**config.mk**
```make
export PLATFORM = ihp-sg13g2
export DESIGN_NAME = mul_seq
export DESIGN_NICKNAME = d
export VERILOG_FILES = /design/src/rtl/mul_seq.sv
export SDC_FILE = /design/constraint.sdc
export NUM_CORES = 1
export LEC_CHECK = 0
export BUFFER_PORTS_ARGS = -buffer_cell sg13g2_buf_2
export CORE_ASPECT_RATIO = 0.9
export CORE_MARGIN = 20
export CORE_UTILIZATION = 57
export DETAILED_ROUTE_END_ITERATION = 8
export PLACE_DENSITY = 0.82
export SLEW_MARGIN = 20
export SYNTH_ARGS = -nofsm -noshare
export SYNTH_HDL_FRONTEND = slang
export SYNTH_HIERARCHICAL = 1
export SYNTH_SLANG_ARGS = --single-unit
```
**constraint.sdc**
```tcl
create_clock -name clk -period 2.87 [get_ports clk]
set_clock_uncertainty 0.15 [all_clocks]
set_input_delay 0.574 -clock clk [delete_from_list [all_inputs] [get_ports clk]]
set_output_delay 0.574 -clock clk [all_outputs]
set_load 0.05 [all_outputs]
```
**src/rtl/mul_seq.sv**
```systemverilog
// rtl/mul_seq.sv - sequential 32x32 shift-add multiplier built on one 32-bit add
//
// add     : 32-bit adder, sum plus carry_out
//   a, b        in  32  operands
//   sum         out 32  a + b (low 32 bits)
//   carry_out   out 1   bit 32 of a + b
//
// mul_seq : 32 shift-add steps per operation, valid/ready on both sides
//   clk         in  1   rising-edge clock
//   rst_n       in  1   synchronous active-low reset
//   in_valid    in  1   operands a/b are valid
//   in_ready    out 1   block can accept operands (IDLE only)
//   a           in  32  multiplicand
//   b           in  32  multiplier
//   signed_mode in  1   two's-complement operands (only with MUL_SIGNED_EN)
//   out_valid   out 1   product valid (DONE)
//   out_ready   in  1   consumer takes product
//   product     out 64  result, zero outside DONE
//   busy        out 1   high in CALC or DONE
//
// Optional feature macro: MUL_SIGNED_EN adds signed_mode and sign correction.

module add (
   input  logic [31:0] a,
   input  logic [31:0] b,
   output logic [31:0] sum,
   output logic        carry_out
);
   assign {carry_out, sum} = {1'b0, a} + {1'b0, b};
endmodule

module mul_seq #(
   parameter int CNT_W = 6
) (
   input  logic        clk,
   input  logic        rst_n,
   input  logic        in_valid,
   output logic        in_ready,
   input  logic [31:0] a,
   input  logic [31:0] b,
`ifdef MUL_SIGNED_EN
   input  logic        signed_mode,
`endif
   output logic        out_valid,
   input  logic        out_ready,
   output logic [63:0] product,
   output logic        busy
);
   typedef enum logic [1:0] {IDLE, CALC, DONE} state_t;

   localparam logic [CNT_W-1:0] LAST_STEP = CNT_W'(31);

   state_t             state, state_nx;
   logic [31:0]        mcand, hi, lo;
   logic [CNT_W-1:0]   cnt;
   logic [31:0]        add_b, add_sum;
   logic               add_co;
   logic               accept;
   logic [31:0]        a_lat, b_lat;
   logic [63:0]        raw;

   // Single adder: partial high word plus multiplicand gated by the current multiplier bit.
   assign add_b = lo[0] ? mcand : 32'd0;

   add u_add (
      .a         (hi),
      .b         (add_b),
      .sum       (add_sum),
      .carry_out (add_co)
   );

   assign accept = in_valid && in_ready;
   assign raw    = {hi, lo};

`ifdef MUL_SIGNED_EN
   logic sign_flag;
   // Magnitudes are latched; -2^31 maps onto itself, which is its correct unsigned magnitude.
   assign a_lat = (signed_mode && a[31]) ? (~a + 32'd1) : a;
   assign b_lat = (signed_mode && b[31]) ? (~b + 32'd1) : b;
`else
   assign a_lat = a;
   assign b_lat = b;
`endif

   always_comb begin
      state_nx  = state;
      in_ready  = 1'b0;
      out_valid = 1'b0;
      busy      = 1'b0;
      product   = 64'd0;
      case (state)
         IDLE: begin
            in_ready = 1'b1;
            if (in_valid) state_nx = CALC;
         end
         CALC: begin
            busy = 1'b1;
            if (cnt == LAST_STEP) state_nx = DONE;
         end
         DONE: begin
            busy      = 1'b1;
            out_valid = 1'b1;
`ifdef MUL_SIGNED_EN
            product   = sign_flag ? (~raw + 64'd1) : raw;
`else
            product   = raw;
`endif
            if (out_ready) state_nx = IDLE;
         end
         default: state_nx = IDLE;
      endcase
   end

   always_ff @(posedge clk) begin
      if (!rst_n) begin
         state <= IDLE;
         mcand <= 32'd0;
         hi    <= 32'd0;
         lo    <= 32'd0;
         cnt   <= '0;
`ifdef MUL_SIGNED_EN
         sign_flag <= 1'b0;
`endif
      end else begin
         state <= state_nx;
         case (state)
            IDLE: begin
               if (accept) begin
                  mcand <= a_lat;
                  hi    <= 32'd0;
                  lo    <= b_lat;
                  cnt   <= '0;
`ifdef MUL_SIGNED_EN
                  sign_flag <= signed_mode & (a[31] ^ b[31]);
`endif
               end
            end
            CALC: begin
               // {hi,lo} <= {carry_out, sum, lo} >> 1; carry_out becomes the new hi MSB.
               hi  <= {add_co, add_sum[31:1]};
               lo  <= {add_sum[0], lo[31:1]};
               cnt <= cnt + CNT_W'(1);
            end
            default: ;
         endcase
      end
   end
endmodule

```
==> impl_results.md, run 1 <==
- Number of global-route vias before repair: 6306
- IO Count: approximately 140
- Clock Tree Buf Depth: 2
- Die Wd: 195 µm
- Post-synthesis cell type count: 36
- Placed wire-length estimate: approximately 20000 µm
- Pwr/cell area: 246 nW/µm²
- Max IR drop VDD: 8.46 mV
- Post-CTS Resized: 0
- CP required: around 2900 ps
- Metal3 WL post-DR: 10200 µm
- Worst Setup Path Type: reg2reg
- Well Taps: 0
- Fmax: 379 MHz
- CTS Buf Count: 17
- Worst rel slew slack: 0.856
- Hold Buf Count CTS: 0
- Vias: 6257
- IO Port Bufs: 134
- ANT nets after route: 0
- Max Cap Violations: 0
- Wire length on Metal2: 13200 µm
- Reg clk slew, reported paths: 30 ps
- Crit path DAT: roughly 2700 ps
- Crit share post-route: 0.919
- Total congestion overflow: 0
- Die span in y: 179 µm
- Area growth syn-to-layout: 20.8%
- Nets@finish: 1181
- Top Layer Used: Metal4
- DR pass1 iterations: 4
- # rows: 36
- Slowest cell on the critical path: dfrbpq_1
- Setup TNS: 0 ps
- RD Place Congestion: between 0.5 and 0.6
- Die footprint: between 30000 and 40000 µm²
- H-tree depth reported by CTS: 4
- Worst Max-Slew Pin Slew: between 300 and 400 ps
- Final instance area: ~15000 µm²
- Fin crit period: 2640 ps
- Crit path buf inv count: 3
- P_leak: 457 nW
- Hold_sp: mcand[1]
- DRC: 0
- Worst hold-check path type: reg2reg
- Failing checks: max-fanout violations
- Crit start category: register
- Syn_area_per_cell: 14.6 µm²
- Total GRT Usage: 0.0919
- WL final: 24100 µm
- R2R Setup Slk: 230 ps
- First-pass GRT wire length: 38300 µm
- Worst hold endpoint: mcand[1]
- Final Setup Violations: 0
- Reg-to-reg critical path startpoint: lo[0]
- Starting density of the core: 0.585
- Synth Warn #: 4
- Most frequent CP cell: a221oi_1
- Post-CTS setup buffer count: 0
- # fillers: approximately 1100
- Via-per-instance ratio: 5.59
- Largest net degree at the start of global routing: 17
- Wirelength per Cell: 21.5 µm
- Clk sinks: 104
- CP peak stage delay: approximately 220 ps
- Placed cell area: 14000 µm²
- CP endpoint kind: register
- # diodes: 0
- Max-fanout violation count: 1
- Part of the Yosys area used for sequential elements: 0.415
- TritonCTS clock tree: built
- DR WL Metal4: 572 µm
- Worst Path Max Fanout: 8
- Synth Register Bits: 104
- RSZ-0062 raised after global routing: false
- Cells on worst reg2reg path: 18
- Final worst setup slack: 233 ps
- Min-Delay Path Depth: 2
- Share of cells above drive strength 1: 0.143
- Worst skew pair latency: 300 ps
- Pins over their slew limit: 0
- Initial DRC count: 326
- Core Area: 21000 µm²
- Cells after Synth: 841
- Antenna violations before repair: 0
- Cell family with most CP delay: compound AO/OA/AOI/OAI gates
- DP Worst Slack: slightly above 200 ps
- Critical-path cell list: buf_2 -> buf_1 -> buf_1 -> and2_1 -> a21oi_1 -> o21ai_1 -> o21ai_1 -> a21oi_1 -> a21o_1 -> nor3_1 -> a221oi_1 -> a221oi_1 -> or3_1 -> a221oi_1 -> nor3_2 -> xnor2_1 -> a22oi_1 -> nor2_1
- Mapped cell area: 12300 µm²
- Reg-to-reg endpoint: hi[30]
- Final Hold Fails: 0
- Clock root buffer: buf_8
- Status: finished, violations left
## worst max-delay path by stage
stage	from	to	slack, ps	cells after the start
after floorplan	lo[0]	hi[24]	370	17
after global placement	lo[0]	hi[30]	270	17
after detailed placement	lo[0]	hi[24]	210	16
after CTS	lo[0]	hi[24]	180	16
after global routing	lo[0]	hi[24]	10	16
final	lo[0]	hi[30]	230	18
## cell families (layout without fill, tap and decap cells)
kind of cell,after synthesis,in the layout,synth area share
and+or+nand+nor,341,341,0.238
AOI/OAI and AO/OA,245,245,0.197
DFF,104,104,0.415
buffers and inverters,86,261,0.0735
xor gates and xnor gates,63,63,0.0746
other,1,104,0.000592
muxes,1,1,0.00148
## placed cells by master (no fill, tap or decap), types with 2 or more instances in the layout
master    Yosys  final
a21oi_1     121    121
nor2_1       59     59
xor2_1       25     25
and4_1        4      4
nor3_1        9      9
or2_1         5      5
nand3_1      40     40
nand4_1       2      2
a21oi_2       2      2
xnor2_1      38     38
buf_1        30     77
inv_1        23     31
nor4_1        3      3
buf_16        2     16
nand2b_1      8      8
a22oi_1      39     39
and3_1        6      6
tiehi         1    104
nand2_1      89     89
dfrbpq_1    104    104
or3_1         3      3
o21ai_1      58     58
a21o_1       15     15
nor2b_1       4      4
or4_1         2      2
a221oi_1      9      9
and2_1      103    103
buf_2        15    136
## cell type report
cell class,instances,area [µm²],share of cell area
clock inverters,8,43.5,0.00294
tie cells,104,755,0.0509
clock buffers,17,749,0.0506
inverters,23,125,0.00845
multi-input cells,650,6260,0.422
flip-flops and latches,104,5090,0.344
repair buffers,213,1790,0.121
## routing by layer
metal / global-route usage / vias to the layer above
Metal4: 0 / 0
Metal1: - / 3390
Metal3: 0.140 / 99
Metal2: 0.241 / 2768
Metal5: 0 / -
## cells in the mapped netlist
master    count  area (µm²)
a21oi_1     121        1100
dfrbpq_1    104        5090
and2_1      103         934
nand2_1      89         646
nor2_1       59         428
o21ai_1      58         526
nand3_1      40         363
a22oi_1      39         423
xnor2_1      38         552
buf_1        30         218
xor2_1       25         363
inv_1        23         125
a21o_1       15         191
buf_2        15         136
buf_8        11         259
a221oi_1      9         131
nor3_1        9        81.6
nand2b_1      8        72.6
and3_1        6        76.2
buf_4         5        72.6
or2_1         5        45.4
and4_1        4        58.1
nor2b_1       4        36.3
nor4_1        3        32.7
or3_1         3        38.1
a21oi_2       2        29.0
buf_16        2        90.7
nand4_1       2        21.8
or4_1         2        29.0
a21o_2        1        14.5
and3_2        1        12.7
mux2_1        1        18.1
nor2_2        1        10.9
nor2b_2       1        12.7
nor3_2        1        16.3
tiehi         1        7.26
## sequential cells by signal (all words and copies together) (netlist names)
name and flops:
mcand 32, hi 32, state 2, cnt 6, lo 32
## stage by stage
step	utilization	cells	hold slack, ps	power [mW]
CTS	0.707	1119	148	3.66
detailed placement	0.669	1094	140	2.39
global route	0.707	1119	161	3.76
floorplan	-	944	125	2.33
finish	0.707	1119	145	3.64
global placement	0.669	1094	137	2.39
## worst reg2reg max path: stages (launching register included)
cell and delay (ps):
dfrbpq_1 220, buf_2 140, buf_1 130, buf_1 180
and2_1 190, a21oi_1 90, o21ai_1 150, o21ai_1 90
a21oi_1 110, a21o_1 120, nor3_1 50, a221oi_1 160
a221oi_1 150, or3_1 180, a221oi_1 120, nor3_2 80
xnor2_1 100, a22oi_1 80, nor2_1 50
## report_power, final
group | total (mW) | switching [mW] | internal, mW
combinational | 0.285 | 0.183 | 0.102
sequential | 2.10 | 0.0383 | 2.06
clock | 1.26 | 0.419 | 0.842
total | 3.64 | 0.640 | 3.00
Power figures use the tool's default switching activity.
==> run 2: changes to the inputs <==
Settings changed: CORE_UTILIZATION 57 to 59, PLACE_DENSITY 0.82 to 0.83, SLEW_MARGIN 20 to 15, SYNTH_HIERARCHICAL 1 to default.
==> run 2 against run 1 <==
  * Sequential cell count unchanged
  * Setup slack improved by 110 ps
  * Global-route usage increased by 1.3 points
  * Largest cell class unchanged
  * Register-to-register slack improved by 110 ps
  * Synthesized cell count increased by 26%
  * Area after synthesis increased by 12%
  * Via count increased by 21%
  * Routed wire length increased by 20%
  * Count of clock-buffer cells in the layout unchanged
  * The run still ends with max-fanout violations unresolved
  * First-iteration DRC count increased by 19%
  * Largest power group unchanged
==> impl_results.md, run 2 <==
- Status: finished, violations left
- Failing checks: max-fanout violations
- Pwr/cell area: 224 nW/µm² (-9.0%)
- Crit start category: register
- DRC: 0 (unchanged)
- Placed wire-length estimate: 22900 µm (+17%)
- Pins over their slew limit: 0 (unchanged)
- Die span in y: 185 µm (+3.2%)
- Placed cell area: 15500 µm² (+10%)
- Total GRT Usage: 0.105 (+0.0135)
- Yosys top cell by area: dfrbpq_1
- Most common cell in the netlist: nand2_1
- Fmax: 395 MHz (+4.2%)
- Largest net degree at the start of global routing: 17 (unchanged)
- Total congestion overflow: 0 (unchanged)
- Worst Path Max Fanout: 8 (unchanged)
- TritonCTS clock tree: built
- Final Setup Violations: 0 (unchanged)
- Synth top area cells: dfrbpq_1 37%, a21oi_1 8.8%, nand2_1 8.8%, nor2_1 5.1%, and2_1 5.0%
- Largest registers: hi x32, lo x32, mcand x32
- Setup TNS: 0 ps (unchanged)
- Flop pwr share: 0.573 (-0.003)
- Crit path DAT: 2550 ps (-110 ps)
- Worst hold-check path type: reg2reg
- Max Cap Violations: 0 (unchanged)
- Pwr Total: 3.64 mW (about the same)
- Post-CTS setup buffer count: 0 (unchanged)
- Largest family of logic cells by synthesized area: simple AND/OR/NAND/NOR gates
- CP peak stage delay: 320 ps (+100 ps)
- Cells after Synth: 1059 (+26%)
- First-pass GRT wire length: 46400 µm (+21%)
- Fin crit period: 2530 ps (-106 ps)
- Vias: 7547 (+21%)
- Clk pwr share: 0.348 (+0.002)
- Synth Register Bits: 104 (unchanged)
- Starting density of the core: 0.612 (+0.0273)
- Post-synthesis cell type count: 34 (-5.6%)
- Cell internal pwr: 2.98 mW (-0.63%)
- Post-synthesis simple-gate area fraction: 0.298 (+0.0602)
- Well Taps: 0 (unchanged)
- Max-fanout violation count: 1 (unchanged)
- IO Port Bufs: 134 (unchanged)
- CTS Buf Count: 17 (unchanged)
- Worst rel slew slack: 0.835 (-0.0213)
- Comb power frac: 0.079 (about the same)
- Commonest cells after routing, fill and taps aside: 166 x nand2_1, 134 x a21oi_1, 134 x buf_2, 104 x dfrbpq_1, 104 x tiehi
- Metal3 usage: 0.169 (+0.0292)
- Share of cells above drive strength 1: 0.120 (-0.0234)
- Final Hold Fails: 0 (unchanged)
- Metal2 Use GR: 0.258 (+0.0167)
- Core Area: 22500 µm² (+7.3%)
- Worst Max-Slew Pin Slew: 415 ps (+53.4 ps)
- Area growth syn-to-layout: 18.2%
- Synth Warn #: 1 (-3)
- # diodes: 0 (unchanged)
- P_leak: 462 nW (+1.1%)
- # fillers: 1153 (+7.2%)
- Cell family with most CP delay: simple AND/OR/NAND/NOR gates
- Number of global-route vias before repair: 7624 (+21%)
- Crit path buf inv count: 3 (unchanged)
- # rows: 37 (+2.8%)
- IO Count: 135 (unchanged)
- Hold Buf Count CTS: 0 (unchanged)
- Clock Tree Buf Depth: 2 (unchanged)
- CP required: 2890 ps (about the same)
- Clock root buffer: buf_8
- Most common cell after layout, fill and taps aside: nand2_1
- Layer with the highest usage: Metal2
- RSZ-0062 raised after global routing: false
- Initial DRC count: 388 (+19%)
- Area fraction in compound gates after synthesis: 0.186 (-0.0102)
- Crit share post-route: 0.882 (-0.0369)
- Die Wd: 201 µm (+3.3%)
- Critical-path cell list: buf_1 -> buf_1 -> nand2_1 -> xor2_1 -> nor4_1 -> a221oi_1 -> nor4_1 -> nor4_2 -> buf_1 -> mux2_1 -> nand4_1 -> xnor2_1 -> o21ai_1
- Reg clk slew, reported paths: 30 ps (about the same)
- Syn_area_per_cell: 13.0 µm² (-11%)
- Most frequent CP cell: buf_1
- Post-synth top area share: 0.370 (-0.0454)
- Top_reg_cell synth: dfrbpq_1
- Post-synthesis xor/xnor area fraction: 0.0633 (-0.0113)
- Post-CTS Resized: 0 (unchanged)
- Util after Layout: 0.724 (+0.0171)
- Sw Ratio: 0.181 (+0.00487)
- GR Util Metal4: 0.00382 (+0.00382)
- Clk sinks: 104 (unchanged)
- Die footprint: 37200 µm² (+6.6%)
- Worst Setup Path Type: reg2reg
- Worst skew pair latency: 300 ps (about the same)
- Via-per-instance ratio: 5.79 (+3.5%)
- ANT nets after route: 0 (unchanged)
- Wirelength per Cell: 22.2 µm (+3.3%)
- Final instance area: 16300 µm² (+9.9%)
- Antenna violations before repair: 0 (unchanged)
- Part of the Yosys area used for sequential elements: 0.370 (-0.0454)
- Max IR drop VDD: 7.40 mV (-13%)
- DR pass1 iterations: 7 (+3)
- CP endpoint kind: register
- H-tree depth reported by CTS: 4 (unchanged)
- WL final: 29000 µm (+20%)
- Multiplexer share of the synthesized area: 0.00264 (+0.00116)
- Synth top cells by count: 166 x nand2_1, 134 x a21oi_1, 104 x dfrbpq_1
- Sw power: 658 µW (+2.7%)
- Fin Hold WS: 159 ps (+13.9 ps)
- Nets@finish: 1366 (+16%)
- RD Place Congestion: 0.546 (+4.2%)
- Slowest cell on the critical path: nor4_2
- Mapped cell area: 13800 µm² (+12%)
==> run 2: worst paths after layout <==
| check | cells past startpoint | startpoint | to | slack [ps] |
|---|---|---|---|---|
| worst max-delay path | 13 | lo[0] | hi[26] | 340 |
| worst min-delay path | 2 | hi[13] | hi[13] | 160 |
| worst max register to register | 13 | lo[0] | hi[26] | 340 |
| worst min register to register | 2 | hi[13] | hi[13] | 160 |
==> run 2: logic make-up after synthesis <==
group           count (synthesis)
compound gates                263
xor+xnor                       60
buf+inv                       139
flops                         104
mux                             2
other cells                     1
simple gates                  490
==> run 2: per-stage QoR <==
step / setup WS [ps] / std cells
6_report: 339 / 1304
2_1_floorplan: 633 / 1162
3_5_place_dp: 420 / 1279
4_1_cts: 386 / 1304
3_3_place_gp: 520 / 1279
5_1_grt: 112 / 1304
==> run 2: area by class of cell <==
type | count | area (µm²) | share of cell area
inverter | 23 | 127 | 0.00780
tie | 104 | 755 | 0.0464
multi-input combinational | 815 | 7580 | 0.465
clock buffer | 17 | 749 | 0.0460
clock inverter | 8 | 43.5 | 0.00267
sequential | 104 | 5090 | 0.313
timing repair buffer | 233 | 1930 | 0.119
==> run 2: power by group through the flow <==
| stage | Sequential (mW) | Clock (mW) | Combinational (mW) |
|---|---|---|---|
| 2_1_floorplan | 2.08 | 0 | 0.213 |
| 3_3_place_gp | 2.10 | 0 | 0.275 |
| 3_5_place_dp | 2.11 | 0 | 0.280 |
| 4_1_cts | 2.09 | 1.29 | 0.282 |
| 5_1_grt | 2.09 | 1.35 | 0.323 |
| 6_report | 2.09 | 1.27 | 0.286 |
==> run 2: tightest hold or removal path, cell delays in order, from the launching register on <==
cell      delay, ps
dfrbpq_1        200
nand2_1          40
o21ai_1          40
==> run 2: metal layers <==
metal	share of wire	routed length, µm	vias up
Metal3	0.44	12800	220
Metal2	0.51	14800	3325
Metal4	0.049	1420	2
Metal5	0.00041	12	-
Metal1	-	-	4000
==> run 3: changes to the inputs <==
Settings changed: CORE_UTILIZATION 59 to 63, PLACE_DENSITY 0.83 to 0.88.
Clock period 2.87 ns to 3.05 ns, I/O delays scaled along.
==> run 3 against run 2 <==
  * The run still ends with max-fanout violations unresolved
  * Global-route usage up 0.33 points
  * Hold slack worse by 4.4 ps
  * First-iteration DRC count up 22%
  * Core utilization up 4.6 points
  * Non-clock buffer count up 2
  * Power down 5.9%
  * Critical path depth down 1
  * Final cell count up 0.15%
  * Sequential cell count unchanged
  * Routed wire length down 0.37%
  * Design area about the same
  * Fmax down 5.0%
  * Critical endpoint is now hi[30]
  * Largest cell class unchanged
==> impl_results.md, run 3 (synthesis gave the netlist of run 2 again) <==
- DR pass1 iterations: 5 (-2)
- Clock root buffer: buf_8
- Number of global-route vias before repair: 7513 (-1.5%)
- RSZ-0062 raised after global routing: false
- Fin crit period: 2670 ps (+135 ps)
- RD Place Congestion: 0.555 (+1.6%)
- Clk sinks: 104 (unchanged)
- Fmax: 375 MHz (-5.0%)
- Clk pwr share: 0.348 (about the same)
- Max Cap Violations: 0 (unchanged)
- WL final: 28900 µm (-0.37%)
- Worst Max-Slew Pin Slew: 484 ps (+69.2 ps)
- Nets@finish: 1368 (+0.15%)
- Die Wd: 196 µm (-2.6%)
- IO Count: 135 (unchanged)
- Layer with the highest usage: Metal2
- Antenna violations before repair: 0 (unchanged)
- Wirelength per Cell: 22.1 µm (-0.53%)
- Cell internal pwr: 2.81 mW (-5.9%)
- Failing checks: max-fanout violations
- Worst hold-check path type: reg2reg
- Most common cell after layout, fill and taps aside: nand2_1
- DRC: 0 (unchanged)
- # diodes: 0 (unchanged)
- Area growth syn-to-layout: 18.4% (about the same)
- Final Setup Violations: 0 (unchanged)
- Clock Tree Buf Depth: 2 (unchanged)
- Worst Path Max Fanout: 8 (unchanged)
- Worst skew pair latency: 310 ps (about the same)
- Die footprint: 35300 µm² (-5.0%)
- Largest net degree at the start of global routing: 17 (unchanged)
- Sw power: 617 µW (-6.2%)
- Vias: 7611 (+0.85%)
- Metal2 Use GR: 0.271 (+0.0130)
- Setup TNS: 0 ps (unchanged)
- Crit share post-route: 0.874 (-0.00793)
- Post-CTS setup buffer count: 0 (unchanged)
- Crit path DAT: 2690 ps (+140 ps)
- Largest registers: hi x32, lo x32, mcand x32
- Most frequent CP cell: buf_1
- Initial DRC count: 472 (+22%)
- Share of cells above drive strength 1: 0.119 (-0.000183)
- Metal3 usage: 0.172 (+0.00251)
- TritonCTS clock tree: built
- Flop pwr share: 0.573 (about the same)
- Placed wire-length estimate: 22900 µm (-0.15%)
- Pins over their slew limit: 0 (unchanged)
- Die span in y: 180 µm (-2.5%)
- Crit start category: register
- ANT nets after route: 0 (unchanged)
- CP peak stage delay: 300 ps (-20 ps)
- CP endpoint kind: register
- Via-per-instance ratio: 5.83 (+0.69%)
- IO Port Bufs: 134 (unchanged)
- Well Taps: 0 (unchanged)
- Comb power frac: 0.079 (about the same)
- Pwr Total: 3.43 mW (-5.9%)
- Max IR drop VDD: 7.89 mV (+6.6%)
- Reg clk slew, reported paths: 30 ps (about the same)
- Worst Setup Path Type: reg2reg
- Post-CTS Resized: 0 (unchanged)
- Status: finished, violations left
- Final Hold Fails: 0 (unchanged)
- CTS Buf Count: 17 (unchanged)
- Sw Ratio: 0.180 (-0.000503)
- Core Area: 21200 µm² (-5.9%)
- Hold Buf Count CTS: 0 (unchanged)
- First-pass GRT wire length: 46200 µm (-0.62%)
- Commonest cells after routing, fill and taps aside: 166 x nand2_1, 134 x a21oi_1, 134 x buf_2, 104 x dfrbpq_1, 104 x tiehi
- H-tree depth reported by CTS: 4 (unchanged)
- Max-fanout violation count: 1 (unchanged)
- Total congestion overflow: 0 (unchanged)
- Worst rel slew slack: 0.807 (-0.0276)
- Critical-path cell list: buf_1 -> buf_1 -> nand2_1 -> a221oi_1 -> a221oi_1 -> nor4_1 -> nor4_2 -> buf_1 -> o21ai_1 -> or3_1 -> a21o_1 -> nand3_1
- DP Worst Slack: 469 ps (+49.1 ps)
- # rows: 36 (-2.7%)
- Slowest cell on the critical path: a221oi_1
- CP required: 3070 ps (+180 ps)
- Starting density of the core: 0.651 (+0.0384)
- GR Util Metal4: 0.00336 (-0.000467)
- Final worst setup slack: 385 ps (+45.5 ps)
- Total GRT Usage: 0.109 (+0.00332)
- P_leak: 384 nW (-17%)
- Pwr/cell area: 210 nW/µm² (-6.0%)
run 3: worst paths after layout:
kind	start	endpoint	slack (ps)	cells after the start
max reg2reg	lo[0]	hi[30]	380	12
max	lo[0]	hi[30]	380	12
min	cnt[4]	cnt[4]	150	2
min reg2reg	cnt[4]	cnt[4]	150	2
run 3: critical path, delay by kind of cell (launching register included):
kind | cells | cell delay, ps
flops | 1 | 230
buf+inv | 3 | 530
compound gates | 4 | 940
simple gates | 5 | 680
run 3: cell type report:
type,count,area (µm²)
fill,1012,4870
timing repair buffer,235,1950
tie,104,755
clock buffer,17,749
sequential,104,5090
inverter,23,127
multi-input combinational,815,7580
clock inverter,8,43.5
run 3: layer usage:
metal   wire length [µm]  up-vias
Metal4              1220        2
Metal1                 -     4007
Metal2             15000     3380
Metal3             12700      222
Metal5                 2        -
run 3: power by group through the flow:
stage / registers (mW) / clock network (mW) / logic (mW)
after floorplan: 1.95 / 0 / 0.200
after global placement: 1.98 / 0 / 0.259
after detailed placement: 1.98 / 0 / 0.265
after CTS: 1.96 / 1.21 / 0.268
after global routing: 1.97 / 1.26 / 0.305
final: 1.96 / 1.19 / 0.271
run 3: through the flow:
step                       util  std cells  cell area, µm²  hold slack [ps]
after floorplan               -       1162           14500              122
after global placement    0.733       1281           15500              138
after detailed placement  0.733       1281           15500              138
after CTS                 0.770       1306           16300              147
after global routing      0.770       1306           16300              169
final                     0.770       1306           16300              155
